`src/rtl/regfile_dump_reader_if.sv`:
```
// Beat stream from the register dump reader to its sink.
// Carries one register value per valid/ready handshake, with its register
// number and an end-of-dump marker.
interface regfile_dump_reader_if #(
  parameter int unsigned DATA_WIDTH = 64,
  parameter int unsigned ADDR_WIDTH = 5
);
  logic [DATA_WIDTH-1:0] out_data;
  logic [ADDR_WIDTH-1:0] out_addr;
  logic                  out_valid;
  logic                  out_ready;
  logic                  out_last;

  modport master (
    output out_data,
    output out_addr,
    output out_valid,
    output out_last,
    input  out_ready
  );

  modport slave (
    input  out_data,
    input  out_addr,
    input  out_valid,
    input  out_last,
    output out_ready
  );
endinterface

```
`src/rtl/regfile_dump_reader.sv`:
```
// Sequential register-file dump reader.
// On start, sweeps a contiguous wrapping range of registers two at a time
// through read ports SA/SB and streams each value out on the beat interface.
// Optional feature: define REGDUMP_CHECKSUM_EN to accumulate an XOR checksum
// of every beat of the most recent dump; otherwise checksum is tied to zero.
module regfile_dump_reader #(
  parameter int unsigned DATA_WIDTH = 64,
  parameter int unsigned ADDR_WIDTH = 5
) (
  input  logic                  clock,
  input  logic                  reset,
  input  logic                  start,
  input  logic [ADDR_WIDTH-1:0] base,
  input  logic [ADDR_WIDTH:0]   count,
  output logic [ADDR_WIDTH-1:0] SA,
  output logic [ADDR_WIDTH-1:0] SB,
  input  logic [DATA_WIDTH-1:0] A,
  input  logic [DATA_WIDTH-1:0] B,
  regfile_dump_reader_if.master out_if,
  output logic                  busy,
  output logic                  done,
  output logic [DATA_WIDTH-1:0] checksum
);

  typedef enum logic [2:0] {
    ST_IDLE,
    ST_READ,
    ST_SEND_A,
    ST_SEND_B,
    ST_DONE
  } state_t;

  localparam logic [ADDR_WIDTH:0]   REG_COUNT = {1'b1, {ADDR_WIDTH{1'b0}}};
  localparam logic [ADDR_WIDTH:0]   REM_ONE   = (ADDR_WIDTH+1)'(1);
  localparam logic [ADDR_WIDTH:0]   REM_TWO   = (ADDR_WIDTH+1)'(2);
  localparam logic [ADDR_WIDTH-1:0] PTR_ONE   = ADDR_WIDTH'(1);
  localparam logic [ADDR_WIDTH-1:0] PTR_TWO   = ADDR_WIDTH'(2);

  state_t                state_q, state_d;
  logic [ADDR_WIDTH-1:0] ptr_q, ptr_d;
  logic [ADDR_WIDTH:0]   remaining_q, remaining_d;
  logic [ADDR_WIDTH-1:0] sa_q, sa_d;
  logic [ADDR_WIDTH-1:0] sb_q, sb_d;
  logic [DATA_WIDTH-1:0] cap_b_q, cap_b_d;
  logic [DATA_WIDTH-1:0] out_data_q, out_data_d;
  logic [ADDR_WIDTH-1:0] out_addr_q, out_addr_d;
  logic                  out_last_q, out_last_d;
  logic                  busy_q, busy_d;
  logic                  done_q, done_d;
  logic                  out_valid;
  logic                  hs;

  // State register and all datapath flops; reset aborts any dump in flight.
  always_ff @(posedge clock or posedge reset) begin
    if (reset) begin
      state_q     <= ST_IDLE;
      ptr_q       <= '0;
      remaining_q <= '0;
      sa_q        <= '0;
      sb_q        <= '0;
      cap_b_q     <= '0;
      out_data_q  <= '0;
      out_addr_q  <= '0;
      out_last_q  <= 1'b0;
      busy_q      <= 1'b0;
      done_q      <= 1'b0;
    end else begin
      state_q     <= state_d;
      ptr_q       <= ptr_d;
      remaining_q <= remaining_d;
      sa_q        <= sa_d;
      sb_q        <= sb_d;
      cap_b_q     <= cap_b_d;
      out_data_q  <= out_data_d;
      out_addr_q  <= out_addr_d;
      out_last_q  <= out_last_d;
      busy_q      <= busy_d;
      done_q      <= done_d;
    end
  end

  // Next-state: one read cycle feeds two send beats until the count runs out.
  always_comb begin
    state_d = state_q;
    unique case (state_q)
      ST_IDLE:   if (start) state_d = (count == '0) ? ST_DONE : ST_READ;
      ST_READ:   state_d = ST_SEND_A;
      ST_SEND_A: if (hs) state_d = (remaining_q == REM_ONE) ? ST_DONE : ST_SEND_B;
      ST_SEND_B: if (hs) state_d = (remaining_q == REM_ONE) ? ST_DONE : ST_READ;
      ST_DONE:   state_d = ST_IDLE;
      default:   state_d = ST_IDLE;
    endcase
  end

  // Handshake decode plus registered status outputs derived from next state.
  always_comb begin
    out_valid = (state_q == ST_SEND_A) || (state_q == ST_SEND_B);
    hs        = out_valid && out_if.out_ready;
    busy_d    = (state_d != ST_IDLE);
    done_d    = (state_d == ST_DONE);
  end

  // Datapath: pointer/count bookkeeping, read-port selects and beat registers.
  // Beat fields are loaded one cycle ahead of the state that presents them so
  // they come straight from flops; without a handshake they simply hold.
  always_comb begin
    ptr_d       = ptr_q;
    remaining_d = remaining_q;
    sa_d        = sa_q;
    sb_d        = sb_q;
    cap_b_d     = cap_b_q;
    out_data_d  = out_data_q;
    out_addr_d  = out_addr_q;
    out_last_d  = out_last_q;
    case (state_q)
      ST_IDLE: begin
        if (start) begin
          ptr_d       = base;
          remaining_d = (count > REG_COUNT) ? REG_COUNT : count;
        end
      end
      ST_READ: begin
        out_data_d = A;
        cap_b_d    = B;
        out_addr_d = ptr_q;
        out_last_d = (remaining_q == REM_ONE);
      end
      ST_SEND_A: begin
        if (hs) begin
          remaining_d = remaining_q - REM_ONE;
          out_data_d  = cap_b_q;
          out_addr_d  = ptr_q + PTR_ONE;
          out_last_d  = (remaining_q == REM_TWO);
        end
      end
      ST_SEND_B: begin
        if (hs) begin
          remaining_d = remaining_q - REM_ONE;
          ptr_d       = ptr_q + PTR_TWO;
        end
      end
      default: ;
    endcase
    // Selects change only on entry to READ and hold everywhere else.
    if (state_d == ST_READ) begin
      sa_d = ptr_d;
      sb_d = ptr_d + PTR_ONE;
    end
  end

  assign SA               = sa_q;
  assign SB               = sb_q;
  assign out_if.out_data  = out_data_q;
  assign out_if.out_addr  = out_addr_q;
  assign out_if.out_last  = out_last_q;
  assign out_if.out_valid = out_valid;
  assign busy             = busy_q;
  assign done             = done_q;

`ifdef REGDUMP_CHECKSUM_EN
  logic [DATA_WIDTH-1:0] checksum_q, checksum_d;

  // Checksum: cleared on an accepted start, folded with every accepted beat.
  always_comb begin
    checksum_d = checksum_q;
    if ((state_q == ST_IDLE) && start) begin
      checksum_d = '0;
    end else if (hs) begin
      checksum_d = checksum_q ^ out_data_q;
    end
  end

  // Checksum register.
  always_ff @(posedge clock or posedge reset) begin
    if (reset) begin
      checksum_q <= '0;
    end else begin
      checksum_q <= checksum_d;
    end
  end

  assign checksum = checksum_q;
`else
  assign checksum = '0;
`endif

endmodule
```
`src/flat_wrapper.sv`:
```
// flat-port wrapper written by rule: the top's interface ports become plain ports
module regfile_dump_reader_flat 
#(
  parameter int unsigned DATA_WIDTH = 64,
  parameter int unsigned ADDR_WIDTH = 5
)
  (clock, reset, start, base, count, SA, SB, A, B, busy, done, checksum, out_if_out_data, out_if_out_addr, out_if_out_valid, out_if_out_last, out_if_out_ready);
  regfile_dump_reader_if #(.DATA_WIDTH(DATA_WIDTH), .ADDR_WIDTH(ADDR_WIDTH)) out_if_i ();
  input  logic clock;
  input  logic reset;
  input  logic start;
  input  logic [ADDR_WIDTH-1:0] base;
  input  logic [ADDR_WIDTH:0] count;
  output logic [ADDR_WIDTH-1:0] SA;
  output logic [ADDR_WIDTH-1:0] SB;
  input  logic [DATA_WIDTH-1:0] A;
  input  logic [DATA_WIDTH-1:0] B;
  output logic busy;
  output logic done;
  output logic [DATA_WIDTH-1:0] checksum;
  output wire logic [$bits(out_if_i.out_data)-1:0] out_if_out_data;
  output wire logic [$bits(out_if_i.out_addr)-1:0] out_if_out_addr;
  output wire logic [$bits(out_if_i.out_valid)-1:0] out_if_out_valid;
  output wire logic [$bits(out_if_i.out_last)-1:0] out_if_out_last;
  input wire logic [$bits(out_if_i.out_ready)-1:0] out_if_out_ready;
  assign out_if_out_data = out_if_i.out_data;
  assign out_if_out_addr = out_if_i.out_addr;
  assign out_if_out_valid = out_if_i.out_valid;
  assign out_if_out_last = out_if_i.out_last;
  assign out_if_i.out_ready = out_if_out_ready;
  regfile_dump_reader #(.DATA_WIDTH(DATA_WIDTH), .ADDR_WIDTH(ADDR_WIDTH)) u_core (.clock(clock), .reset(reset), .start(start), .base(base), .count(count), .SA(SA), .SB(SB), .A(A), .B(B), .out_if(out_if_i), .busy(busy), .done(done), .checksum(checksum));
endmodule
```
`config.mk`:
```
export PLATFORM = asap7
export DESIGN_NAME = regfile_dump_reader_flat
export DESIGN_NICKNAME = d
export VERILOG_FILES = /design/src/rtl/regfile_dump_reader_if.sv /design/src/rtl/regfile_dump_reader.sv /design/src/flat_wrapper.sv
export SDC_FILE = /design/constraint.sdc
export NUM_CORES = 1
export LEC_CHECK = 0
export ABC_AREA = 1
export BUFFER_PORTS_ARGS = -buffer_cell BUFx4_ASAP7_75t_R
export CAP_MARGIN = 20
export CORE_MARGIN = 0.5
export CORE_UTILIZATION = 40
export CORNER = TC
export CTS_BUF_LIST = BUFx16f_ASAP7_75t_R
export DETAILED_ROUTE_END_ITERATION = 7
export GPL_TIMING_DRIVEN = 0
export PLACE_DENSITY = 0.74
export SETUP_SLACK_MARGIN = 2.0
export SYNTH_ARGS = -nofsm -noshare
export SYNTH_HDL_FRONTEND = slang
export SYNTH_SLANG_ARGS = --single-unit
```
`constraint.sdc`:
```
# times in ps, capacitances in fF
create_clock -name clock -period 610 [get_ports clock]
set_input_delay 30.5 -clock clock [delete_from_list [all_inputs] [get_ports clock]]
set_output_delay 30.5 -clock clock [all_outputs]
set_load 2 [all_outputs]
```
# After elaboration in Yosys (flattened, before gate mapping)
# Cells that the tools add are included.
# W data, S select, Z words.
[word_totals]
regBits = 160
word_cells = 56
[op_classes]
add_sub_neg = 4
magnitude_cmp = 1
n_eq_ne = 10
n_mux = 20
n_reduce_logical = 10
[op_table]
columns = ["op", "n"]
rows = [
  ["$pmux W64 S2", 1],
  ["$mux W64", 1],
  ["$pmux W5 S2", 2],
  ["$mux W3", 6],
  ["$mux W6", 3],
  ["$mux W5", 3],
  ["$pmux W3 S4", 1],
  ["$pmux W6 S2", 1],
  ["$add A5 B1 Y5 const B", 2],
  ["$eq A3 B1 Y1 const B", 2],
  ["$eq A3 B2 Y1 const B", 2],
  ["$eq A6 B1 Y1 const B", 1],
  ["$eq A6 B2 Y1 const B", 1],
  ["$gt A6 B6 Y1 const B", 1],
  ["$logic_not A6 Y1", 1],
  ["$sub A6 B1 Y6 const B", 1],
  ["$add A5 B2 Y5 const B", 1],
  ["$ne A2 B1 Y1 const B", 2],
  ["$reduce_bool A2 Y1", 2],
  ["$eq A3 B3 Y1 const B", 1],
  ["$logic_not A3 Y1", 1],
  ["$reduce_and A3 Y1", 1],
  ["$reduce_bool A3 Y1", 1],
  ["$ne A2 B2 Y1 const B", 1],
  ["other kinds (6)", 6],
]

# Depth between registers and ports, before layout
# Gate-level depths: netlist (run 1).
[depth]
depth_word = 6
ltp_mapped = 11
mapped_depth_nobuf = 9

# Worst setup path before layout (run 1)
# Ideal clock, no wire load.
[synth_path]
kind = "reg2reg"
startpoint = "reg u_core.state_q[0]"
endpoint = "reg u_core.sb_q[4] (netlist: u_core.SB[4])"
setup_time_ps = 26.8
arrival_time_ps = 299.2
t_required_ps = 583.2
slack_ps = 283.9
path_stages_with_launch = 10
synth_period_minus_slack_ps = 326.1
path_cell_list = "DFFASRHQNx1 -> NAND3x1 -> NOR2x1 -> INVx1 -> NOR2x1 -> NOR2x1 -> NOR2x2 -> INVx1 -> NAND2x1 -> OAI21x1"
[synth_between]
elab_chain_len = 6
elab_cells_between_ends = 14
classes_between = "1 x add/sub; 4 x eq/ne; 6 x mux; 3 x reduce/logical"
[synth_rtl]
columns = ["element", "line", "text"]
rows = [
  ["start: declaration", "regfile_dump_reader.sv:39", "state_t state_q, state_d;"],
  ["start signal: assignment", "regfile_dump_reader.sv:68", "state_q <= state_d;"],
  ["$eq A3 B2 Y1 (on tied branches)", "regfile_dump_reader.sv:85, regfile_dump_reader.sv:97, regfile_dump_reader.sv:115", ""],
  ["$logic_or A1 B1 Y1", "regfile_dump_reader.sv:97", "out_valid = (state_q == ST_SEND_A) || (state_q == ST_SEND_B);"],
  ["$logic_and A1 B1 Y1", "regfile_dump_reader.sv:98", "hs = out_valid && out_if.out_ready;"],
  ["$mux W5, or another cell as far along", "regfile_dump_reader.sv:137", "if (hs) begin"],
  ["$pmux W5 S2 or $pmux W3 S4 (tied branches)", "regfile_dump_reader.sv:115, regfile_dump_reader.sv:85", ""],
  ["$add A5 B1 Y5 or $eq A3 B1 Y1 (tied branches)", "regfile_dump_reader.sv:147, regfile_dump_reader.sv:145", ""],
  ["end signal: assignment", "regfile_dump_reader.sv:60", "sb_q <= '0;"],
  ["end signal: assignment", "regfile_dump_reader.sv:72", "sb_q <= sb_d;"],
  ["end: declaration", "regfile_dump_reader.sv:43", "logic [ADDR_WIDTH-1:0] sb_q, sb_d;"],
]
# Several ways; a longest one is shown, not always the timed one.
# A chain may end at the register's enable or synchronous reset.

# Worst setup path in the final report (run 1)
[layout_path]
startpoint = "reg u_core.state_q[1]"
endpoint = "reg u_core.out_data_q[9] (netlist: u_core.out_if.out_data[9])"
[layout_between]
elab_chain_len = 5
elab_cells_between_ends = 9
classes_between = "4 x eq/ne; 1 x mux; 4 x reduce/logical"
[layout_rtl]
columns = ["element", "line", "text"]
rows = [
  ["$eq A3 B2 Y1 (on tied branches)", "regfile_dump_reader.sv:97, regfile_dump_reader.sv:115", ""],
  ["$logic_or A1 B1 Y1", "regfile_dump_reader.sv:97", ""],
  ["$logic_and A1 B1 Y1", "regfile_dump_reader.sv:98", ""],
  ["$ne A2 B1 Y1 (no source line)", "n/a", ""],
  ["$reduce_and A2 Y1 (no source line)", "n/a", ""],
  ["end signal: assignment", "regfile_dump_reader.sv:74", "out_data_q <= out_data_d;"],
  ["end: declaration", "regfile_dump_reader.sv:45", "logic [DATA_WIDTH-1:0] out_data_q, out_data_d;"],
]
# Several ways; a longest one is shown, not always the timed one.

==> results.cfg, run 1 <==
[setup_path]
reg2reg_slack_ps = 243
path_max_fanout = 10
critical_path_arrival_ps = 406
critPathCaptureType = register
ff2ff_path_depth = 10
rr_startpoint = u_core.state_q[1]$_DFF_PP0_
rr_endpoint = u_core.out_if.out_data[9]$_DFFE_PP0P_
cp.required_ps = 650
critPathLaunchType = register
path_class = register to register

[floorplanning]
num_rows = 64
dieArea_um2 = 339
die_h_um = 18.4
die_width_um = 18.4
initial_core_util = 0.405
ios = 290
design.core.area_um2 = 300

[pwr]
intPower_mw = 1.31
sw_frac_of_total = 0.371
clkPwrFrac = 0.172
power_frac_seq = 0.302
power_switching_uw = 773
p_leak_nw = 128
combPwrFrac = 0.526
powerDensity_nw_per_um2 = 12200
ir_worst_vdd_uv = 3480

[drt]
totalWireLength_mm = 2.68
ant_nets = 0
first_iter_violations = 115
vias_per_cell = 5.81
wire_per_inst_um = 1.72
drt-pass1-iter-count = 4
vias = 9053
remaining_drc_errors = 0

[logic_synthesis]
netlist_area_um2 = 121
ys_dominant_reg_cell = DFFASRHQNx1
yosys_warnings = 1
synthTopCellsByCount = DFFASRHQNx1 (159), AO21x1 (149), BUFx2 (108)
synth.most_common_cell = DFFASRHQNx1
ys_ff_latch = 159
ys_seq_area_frac = 0.496
syn_inst = 896
synth_top_cells_by_area = DFFASRHQNx1 (50%), AO21x1 (11%), NOR2x1 (6.8%), BUFx2 (6.5%), OA21x2 (5.9%)
synth.distinct_cells = 30
ys_async_sr_fraction = 1.00
syn_avg_cell_area_um2 = 0.136
yosys.area.top_type = DFFASRHQNx1
synth.top_cell.area_share = 0.496

[min_path]
min_from = B[63]
worst_hold_path_type = input port to register
min_to = u_core.cap_b_q[63]$_DFFE_PP0P_
hold_depth = 2

[cells_and_area]
fin_util = 0.570
fin_area_um2 = 171
final_nets = 1560
diodes = 0
drive_gt1_frac = 0.406
fillers = 1631
area_growth_pct = 40.6

[grt]
grtUsagem2 = 0.209
overflow = 0
grtUsagem3 = 0.202
grt.busiest_layer = M2
grt_pass1_wl_mm = 4.24
grt_usage = 0.0979
grt_pass1_vias = 8643
grt_max_degree = 57
m4_usage = 0.0291

[sta]
finalWorstPathRequiredPeriod_ps = 367
fin_ws_ps = 243
final-setup-viol-count = 0
fin_setup_tns_ps = 0
hold_violations = 0
worst_hold_slack_ps = 2.01
maxSlewHeadroom = 0.672
max_freq_mhz = 2730
worst_pin_slew_ps = 105
rsz0062_at_grt = no
maxSlewViolCount = 0
finalClockSkew_ps = 6.74
timing.final.crit_share = 0.601

[cts]
cts_sinks = 159
clk_pin_slew_worst_paths_ps = 13
cts_buffer_depth = 2
cts_buffers = 17
h-tree-depth = 4
cts_hold_buffers = 54
cts_resized = 0
cts-root-buf = BUFx16f
cts_tree = done
cts_setup_buffers = 0
insertion_delay_ps = 61

[placed_design]
placed_area_um2 = 159
portBuffers = 224
hpwlAfterDp_mm = 2.11
place_ws_ps = 249
gp_routability_congestion = 0.578

[run]
maxCapViolCount = 0

[status]
status = complete, no violations
## cell usage in the layout, fill, tap and decap left out, drive strengths merged
cell type and count:
XOR2 5, CKINVDC 4, AO21 150, XNOR2 1, OAI21 11, OAI22 1, AOI21 2, AND3 8
TIEHI 159, OR2 2, AO32 3, AO22 2, TIELO 64, OA211 1, NOR3 4, DFFASRHQN 159
OA21 70, AND2 70, NAND3 4, OR3 5, NOR2 96, INV 120, NAND2 78, OR4 1
AND4 1, BUF 409
## final cells by class
| class | instances | area, um2 | area share |
|---|---|---|---|
| Tie cell | 223 | 9.75 | 0.0571 |
| Multi-Input combinational cell | 515 | 48.0 | 0.281 |
| Inverter | 109 | 4.86 | 0.0284 |
| Tap cell | 128 | 3.73 | 0.0219 |
| Clock inverter | 15 | 2.36 | 0.0138 |
| Buffer | 111 | 8.31 | 0.0487 |
| Clock buffer | 17 | 5.45 | 0.0319 |
| Timing Repair Buffer | 281 | 28.0 | 0.164 |
| Sequential cell | 159 | 60.3 | 0.353 |
## how the worst max path moves through the flow
stage	cells past startpoint	slack (ps)	from	endpoint
floorplan	1	147	reset	u_core.SA[0]$_DFFE_PP0P_
global route	10	228	u_core.state_q[1]$_DFF_PP0_	u_core.out_if.out_data[11]$_DFFE_PP0P_
global placement	2	6	reset	u_core.remaining_q[0]$_DFFE_PP0P_
detailed placement	9	249	u_core.state_q[0]$_DFF_PP0_	u_core.SB[4]$_DFFE_PP0P_
finish	10	243	u_core.state_q[1]$_DFF_PP0_	u_core.out_if.out_data[9]$_DFFE_PP0P_
CTS	10	245	u_core.state_q[1]$_DFF_PP0_	u_core.out_if.out_data[8]$_DFFE_PP0P_
## power by group through the flow
stage | logic [mW] | clock network [mW] | registers, mW
after CTS | 1.11 | 0.363 | 0.631
after detailed placement | 1.10 | 0 | 0.637
after floorplan | 0.849 | 0 | 0.629
final | 1.10 | 0.359 | 0.630
after global placement | 1.08 | 0 | 0.638
after global routing | 1.15 | 0.372 | 0.639
## kinds of logic after synthesis
logic type | count (synthesis) | share of synthesized area
XOR/XNOR | 6 | 0.00792
AND/OR/NAND/NOR | 269 | 0.200
flip-flops | 159 | 0.496
AO/OA/AOI/OAI | 240 | 0.187
buffers and inverters | 220 | 0.108
other | 2 | 0.000720
## stage by stage
step / power [mW] / cells
after floorplan: 1.48 / 1117
after global placement: 1.72 / 1469
after detailed placement: 1.73 / 1472
after CTS: 2.10 / 1558
after global routing: 2.16 / 1558
final: 2.08 / 1558
## state kept, by name, summed over array words and instances (netlist names)
signal / count
u_core.cap_b_q: 64
u_core.out_if.out_data: 64
u_core.remaining_q: 6
u_core.SA: 5
u_core.SB: 5
u_core.out_if.out_addr: 5
u_core.ptr_q: 5
u_core.state_q: 2
u_core.busy: 1
u_core.done: 1
u_core.out_if.out_last: 1
## routing by layer
metal | vias to the layer above | share of wire | wire, um
M7 | - | 0 | 0
M1 | 3571 | - | -
M2 | 4692 | 0.36 | 952
M3 | 574 | 0.49 | 1320
M5 | 0 | 0.064 | 172
M4 | 216 | 0.087 | 234
M6 | 0 | 0 | 0
## worst max-delay path, stage by stage (launching register included)
cell and delay (ps):
DFFASRHQNx1 60, BUFx6f 26, INVx2 11, AND3x4 29
INVx2 13, OA21x2 26, BUFx6f 21, INVx1 38
BUFx2 44, BUFx2 42, AO21x1 26
Power figures use the tool's default switching activity.
==> run 2: changes to the inputs <==
--- a/config.mk
+++ b/config.mk
@@ -5,7 +5,7 @@
 export SDC_FILE = /design/constraint.sdc
 export NUM_CORES = 1
 export LEC_CHECK = 0
-export ABC_AREA = 1
+export ABC_AREA = 0
 export BUFFER_PORTS_ARGS = -buffer_cell BUFx4_ASAP7_75t_R
 export CAP_MARGIN = 20
 export CORE_MARGIN = 0.5
@@ -14,7 +14,7 @@
 export CTS_BUF_LIST = BUFx16f_ASAP7_75t_R
 export DETAILED_ROUTE_END_ITERATION = 7
 export GPL_TIMING_DRIVEN = 0
-export PLACE_DENSITY = 0.74
+export PLACE_DENSITY = 0.75
 export SETUP_SLACK_MARGIN = 2.0
 export SYNTH_ARGS = -nofsm -noshare
 export SYNTH_HDL_FRONTEND = slang
==> constraint.sdc (replaced) <==
# times in ps, capacitances in fF
create_clock -name clock -period 355 [get_ports clock]
set_input_delay 17.75 -clock clock [delete_from_list [all_inputs] [get_ports clock]]
set_output_delay 17.75 -clock clock [all_outputs]
set_load 2 [all_outputs]
==> run 2 against run 1 <==
  * Hold slack better by 0.95 ps
  * Clock power up 67%
  * Non-clock buffer count grew 28
  * Sequential power is 83% higher
  * Total power rose by 69%
  * First-iteration DRC count increased by 55%
  * Count of clock-buffer cells in the layout stayed put
  * Cell area is 0.15% lower
  * Die area shrank 0.90%
  * Critical path depth is 2 lower
  * Critical path type unchanged
==> results.cfg, run 2 <==
[floorplanning]
ios = 290
num_rows = 64
die_width_um = 18.3
design.core.area_um2 = 299
dieArea_um2 = 336
initial_core_util = 0.403
die_h_um = 18.3

[setup_path]
cp.required_ps = 393
slowest_stage = DFFASRHQNx1
path_max_fanout = 10
slowest_delay_ps = 76
path_cells = INVx2 -> OR3x1 -> BUFx2 -> BUFx3 -> BUFx3 -> NAND2x1 -> OA211x2 -> AOI21x1
crit_top_cell = BUFx3
cp.depth = 8
critical_path_arrival_ps = 364
worst-path-buf-inv = 4
critPathCaptureType = register
ff2ff_path_depth = 8
path_class = register to register
cp_top_family = buffers and inverters
critPathLaunchType = register

[sta]
fin_ws_ps = 28.8
final-setup-viol-count = 0
worst_hold_slack_ps = 2.95
finalClockSkew_ps = 7.13
finalWorstPathRequiredPeriod_ps = 326
hold_violations = 0
worst_pin_slew_ps = 114
max_freq_mhz = 3070
timing.final.crit_share = 0.919
maxSlewHeadroom = 0.643
maxSlewViolCount = 0
rsz0062_at_grt = no

[logic_synthesis]
ys_seq_area_frac = 0.501
ys_ff_latch = 159
yosys_warnings = 1
ys_async_sr_fraction = 1.00
yosys.area.top_type = DFFASRHQNx1
synth.top_cell.area_share = 0.501
synth_top_cells_by_area = DFFASRHQNx1 (50%), NAND2x1 (10%), AOI21x1 (6.7%), BUFx2 (6.6%), OA21x2 (6.4%)
syn_avg_cell_area_um2 = 0.145
syn_inst = 828
synth.most_common_cell = DFFASRHQNx1
netlist_area_um2 = 120
synthTopCellsByCount = DFFASRHQNx1 (159), NAND2x1 (140), BUFx2 (109)
synth.distinct_cells = 40
ys_dominant_reg_cell = DFFASRHQNx1

[cells_and_area]
final_common_cell = BUFx4
layoutNonFillerInstCount = 1509
final_nets = 1511
multi_input_area_um2 = 46.1
area_growth_pct = 41.7
fillers = 1570
diodes = 0
drive_gt1_frac = 0.446
fin_area_um2 = 170
mostFrequentLayoutCells = BUFx4 (225), BUFx2 (177), DFFASRHQNx1 (159), TIEHIx1 (159), NAND2x1 (140)
seqCellArea_um2 = 60.3

[grt]
overflow = 0
grt_pass1_vias = 9073
grt_usage = 0.101
grt_max_degree = 71
grt_pass1_wl_mm = 4.38

[placed_design]
gp_routability_congestion = 0.553
place_ws_ps = -12.7
dpl.cell_count = 1404
placed_area_um2 = 158
portBuffers = 225
hpwlAfterDp_mm = 2.12

[drt]
ant_nets = 0
first_iter_violations = 178
remaining_drc_errors = 0
vias_per_cell = 6.16
wl_m4_um = 235
totalWireLength_mm = 2.76
drt-pass1-iter-count = 4
vias = 9302
wl_m3_mm = 1.39
wl_m2_um = 965
top_layer = M5
wire_per_inst_um = 1.83

[cts]
cts_buffer_depth = 2
cts-root-buf = BUFx16f
cts_tree = done
cts_sinks = 159
clk_pin_slew_worst_paths_ps = 14
h-tree-depth = 4
cts_buffers = 17
insertion_delay_ps = 61

[min_path]
hold_depth = 3
worst_hold_path_type = input port to register

[pwr]
p_leak_nw = 128
ir_worst_vdd_uv = 7130
powerDensity_nw_per_um2 = 20700

[status]
status = complete, no violations

[run]
maxCapViolCount = 0
run 2: cell count changes after synthesis, moves of 7 or more:
cell and change:
AOI21x1 +67, INVx1 -9, BUFx3 +8, NAND2x1 +62
AO21x1 -135, OR3x1 +7, OA211x2 +63, NOR2x1 -89
AND2x2 -63
run 2: power breakdown:
group,switching (mW),internal (mW)
clock network,0.251,0.348
logic,0.885,0.895
registers,0.195,0.954
run 2: path summary, 6_finish.rpt:
kind | endpoint | start | slack, ps
worst min register to register | u_core.SB[0]$_DFFE_PP0P_ | u_core.SB[0]$_DFFE_PP0P_ | 57
worst max register to register | u_core.out_if.out_data[23]$_DFFE_PP0P_ | u_core.state_q[0]$_DFF_PP0_ | 29
min in group asynchronous | u_core.out_if.out_data[37]$_DFFE_PP0P_ | reset | 13
worst max-delay path | u_core.out_if.out_data[23]$_DFFE_PP0P_ | u_core.state_q[0]$_DFF_PP0_ | 29
worst min-delay path | u_core.cap_b_q[7]$_DFFE_PP0P_ | B[7] | 3
max in group asynchronous | u_core.cap_b_q[11]$_DFFE_PP0P_ | reset | 178
run 2: cells by family after synthesis:
logic type | after synthesis | synth area share
AOI/OAI and AO/OA | 251 | 0.238
xor gates and xnor gates | 3 | 0.00400
buffers and inverters | 222 | 0.115
DFF | 159 | 0.501
other | 2 | 0.000727
and+or+nand+nor | 191 | 0.141
run 2: timing repair:
item                                   4_1_cts  5_1_grt
pin swaps                                    1        0
hold buffers                                68        1
setup endpoints to repair                   49       52
gates resized for setup                      1        1
setup buffers                                2        2
endpoints found under the hold margin       96        1
run 2: tightest hold or removal path, delay by kind of cell:
family          cells  cell delay [ps]
compound gates      1               23
buf+inv             2               39
run 2: layer usage:
metal	vias up	track usage
M1	3530	-
M2	4949	0.218
M3	604	0.209
M4	219	0.0281
M5	0	0.0418
M6	0	0
M7	-	0
run 2: per-stage QoR:
step / util / power [mW] / setup TNS (ps)
after floorplan: - / 2.46 / 0
after global placement: 0.525 / 2.89 / -152
after detailed placement: 0.528 / 2.92 / -284
after CTS: 0.570 / 3.54 / 0
after global routing: 0.571 / 3.66 / 0
final: 0.571 / 3.53 / 0
run 2: cell type report:
cell class                      count  area share
Sequential cell                   159       0.354
Multi-Input combinational cell    445       0.270
Timing Repair Buffer              300       0.171
Tie cell                          223      0.0572
Buffer                            120      0.0541
Clock buffer                       17      0.0320
Inverter                          102      0.0277
Tap cell                          128      0.0219
Clock inverter                     15      0.0117
==> run 3: changes to the inputs <==
--- a/config.mk
+++ b/config.mk
@@ -14,7 +14,7 @@
 export CTS_BUF_LIST = BUFx16f_ASAP7_75t_R
 export DETAILED_ROUTE_END_ITERATION = 7
 export GPL_TIMING_DRIVEN = 0
-export PLACE_DENSITY = 0.75
+export PLACE_DENSITY = 0.77
 export SETUP_SLACK_MARGIN = 2.0
 export SYNTH_ARGS = -nofsm -noshare
 export SYNTH_HDL_FRONTEND = slang
==> constraint.sdc (replaced) <==
# times in ps, capacitances in fF
create_clock -name clock -period 299 [get_ports clock]
set_input_delay 14.95 -clock clock [delete_from_list [all_inputs] [get_ports clock]]
set_output_delay 14.95 -clock clock [all_outputs]
set_load 2 [all_outputs]
==> run 3 against run 2 <==
  * Critical path depth fell by 1
  * Setup slack got worse by 31 ps
  * Hold slack got worse by 2.6 ps
  * Total power rose by 20%
  * Count of clock-buffer cells in the layout did not move
  * Sequential cell count did not move
  * Die area did not move
  * Clock power rose by 13%
  * Combinational power rose by 22%
  * Largest cell class unchanged
  * Routed wire length fell by 0.69%
  * Critical path type unchanged
  * The flow now finishes with violations (negative setup slack)
==> results.cfg, run 3 (same netlist as run 2, synthesis figures left out) <==
[placed_design]
hpwlAfterDp_mm = 2.06
place_ws_ps = -47.5
placed_area_um2 = 158
gp_routability_congestion = 0.540
portBuffers = 225

[run]
maxCapViolCount = 0

[floorplanning]
dieArea_um2 = 336
design.core.area_um2 = 299
num_rows = 64
die_h_um = 18.3
die_width_um = 18.3
initial_core_util = 0.403
ios = 290

[setup_path]
crit_top_cell = BUFx3
path_cells = BUFx3 -> OR3x1 -> OR5x1 -> AO221x1 -> BUFx3 -> AND5x1 -> AOI221x1
ff2ff_path_depth = 7
path_class = register to register
critPathCaptureType = register
critPathLaunchType = register
slowest_delay_ps = 67
critical_path_arrival_ps = 339
rr_endpoint = u_core.SB[4]$_DFFE_PP0P_
crit_start = u_core.state_q[0]$_DFF_PP0_
cp.required_ps = 337
path_max_fanout = 6
rr_startpoint = u_core.state_q[0]$_DFF_PP0_
slowest_stage = DFFASRHQNx1
crit_end = u_core.SB[4]$_DFFE_PP0P_
reg2reg_slack_ps = -2

[sta]
max_freq_mhz = 3320
fin_setup_tns_ps = -1.89
timing.final.crit_share = 1.01
fin_ws_ps = -1.89
worst_hold_slack_ps = 0.329
hold_violations = 0
finalWorstPathRequiredPeriod_ps = 301
finalClockSkew_ps = 7.54
maxSlewHeadroom = 0.483
final-setup-viol-count = 1
worst_pin_slew_ps = 165
rsz0062_at_grt = yes
maxSlewViolCount = 0

[drt]
remaining_drc_errors = 0
ant_nets = 0
vias_per_cell = 6.11
drt-pass1-iter-count = 4
first_iter_violations = 167
vias = 9392
totalWireLength_mm = 2.74
wire_per_inst_um = 1.78

[cells_and_area]
final_nets = 1541
final_common_cell = BUFx4
mostFrequentLayoutCells = BUFx4 (225), BUFx2 (186), DFFASRHQNx1 (159), TIEHIx1 (159), NAND2x1 (139)
diodes = 0
fin_area_um2 = 173
area_growth_pct = 43.5
drive_gt1_frac = 0.457

[cts]
cts_sinks = 159
cts_buffers = 17
clk_pin_slew_worst_paths_ps = 16
cts_buffer_depth = 2
insertion_delay_ps = 62
cts-root-buf = BUFx16f
h-tree-depth = 4
cts_tree = done

[pwr]
intPower_mw = 2.66
power_switching_mw = 1.57
sw_frac_of_total = 0.371
ir_worst_vdd_uv = 6870
p_leak_nw = 133
total_power_mw = 4.22
combPwrFrac = 0.518
power_frac_seq = 0.323
powerDensity_nw_per_um2 = 24400
clkPwrFrac = 0.160

[status]
violations = negative setup slack
status = finished, violations left

[grt]
grt_pass1_vias = 8967
grt_max_degree = 74
grt_usage = 0.100
grt_pass1_wl_mm = 4.34
overflow = 0

[min_path]
worst_hold_path_type = input port to register
min_from = count[5]
-- run 3: timing repair --
item,in CTS,in global routing
setup buffers,7,9
resized for setup,11,14
hold buffers,85,3
endpoints found under the setup margin,81,69
endpoints found under the hold margin,97,3
pin swaps,5,6
-- run 3: worst min-delay path by stage --
stage | to | slack, ps | cells after the start
after floorplan | u_core.remaining_q[5]$_DFFE_PP0P_ | 22 | 2
after global placement | u_core.cap_b_q[1]$_DFFE_PP0P_ | 50 | 2
after detailed placement | u_core.out_if.out_data[37]$_DFFE_PP0P_ | 39 | 2
after CTS | u_core.cap_b_q[22]$_DFFE_PP0P_ | 0.01 | 3
after global routing | u_core.cap_b_q[46]$_DFFE_PP0P_ | 0.05 | 3
final | u_core.remaining_q[5]$_DFFE_PP0P_ | 0.3 | 4
-- run 3: layer usage --
| layer | global-route usage | wire length (um) | vias up |
|---|---|---|---|
| M4 | 0.0279 | 246 | 223 |
| M5 | 0.0445 | 174 | 4 |
| M7 | 0 | 0 | - |
| M6 | 0 | 0 | 0 |
| M1 | - | - | 3589 |
| M3 | 0.204 | 1350 | 628 |
| M2 | 0.216 | 964 | 4948 |
-- run 3: power groups by stage --
stage                     logic [mW]  registers, mW  clock network, mW
after floorplan                 1.58           1.34                  0
after global placement          2.06           1.38                  0
after global routing            2.29           1.38              0.702
after CTS                       2.16           1.36              0.682
after detailed placement        2.09           1.38                  0
final                           2.18           1.36              0.675
-- run 3: critical path, delay by kind of cell, from the launching register on --
kind | cells | cell delay [ps]
buffers and inverters | 2 | 52
flip-flops | 1 | 67
AND/OR/NAND/NOR | 3 | 112
AO/OA/AOI/OAI | 2 | 45
-- run 3: layout make-up --
class	count	area, um2
Buffer	119	9.83
Sequential cell	159	60.3
Clock buffer	17	5.45
Inverter	102	4.72
Tap cell	128	3.73
Clock inverter	14	0.977
Tie cell	223	9.75
Timing Repair Buffer	331	31.8
Multi-Input combinational cell	445	46.1
Fill cell	1491	126
-- run 3: through the flow --
stage,std cells,util
final,1538,0.578
after global routing,1538,0.578
after CTS,1527,0.573
after detailed placement,1404,0.528
after global placement,1402,0.525
after floorplan,1049,-
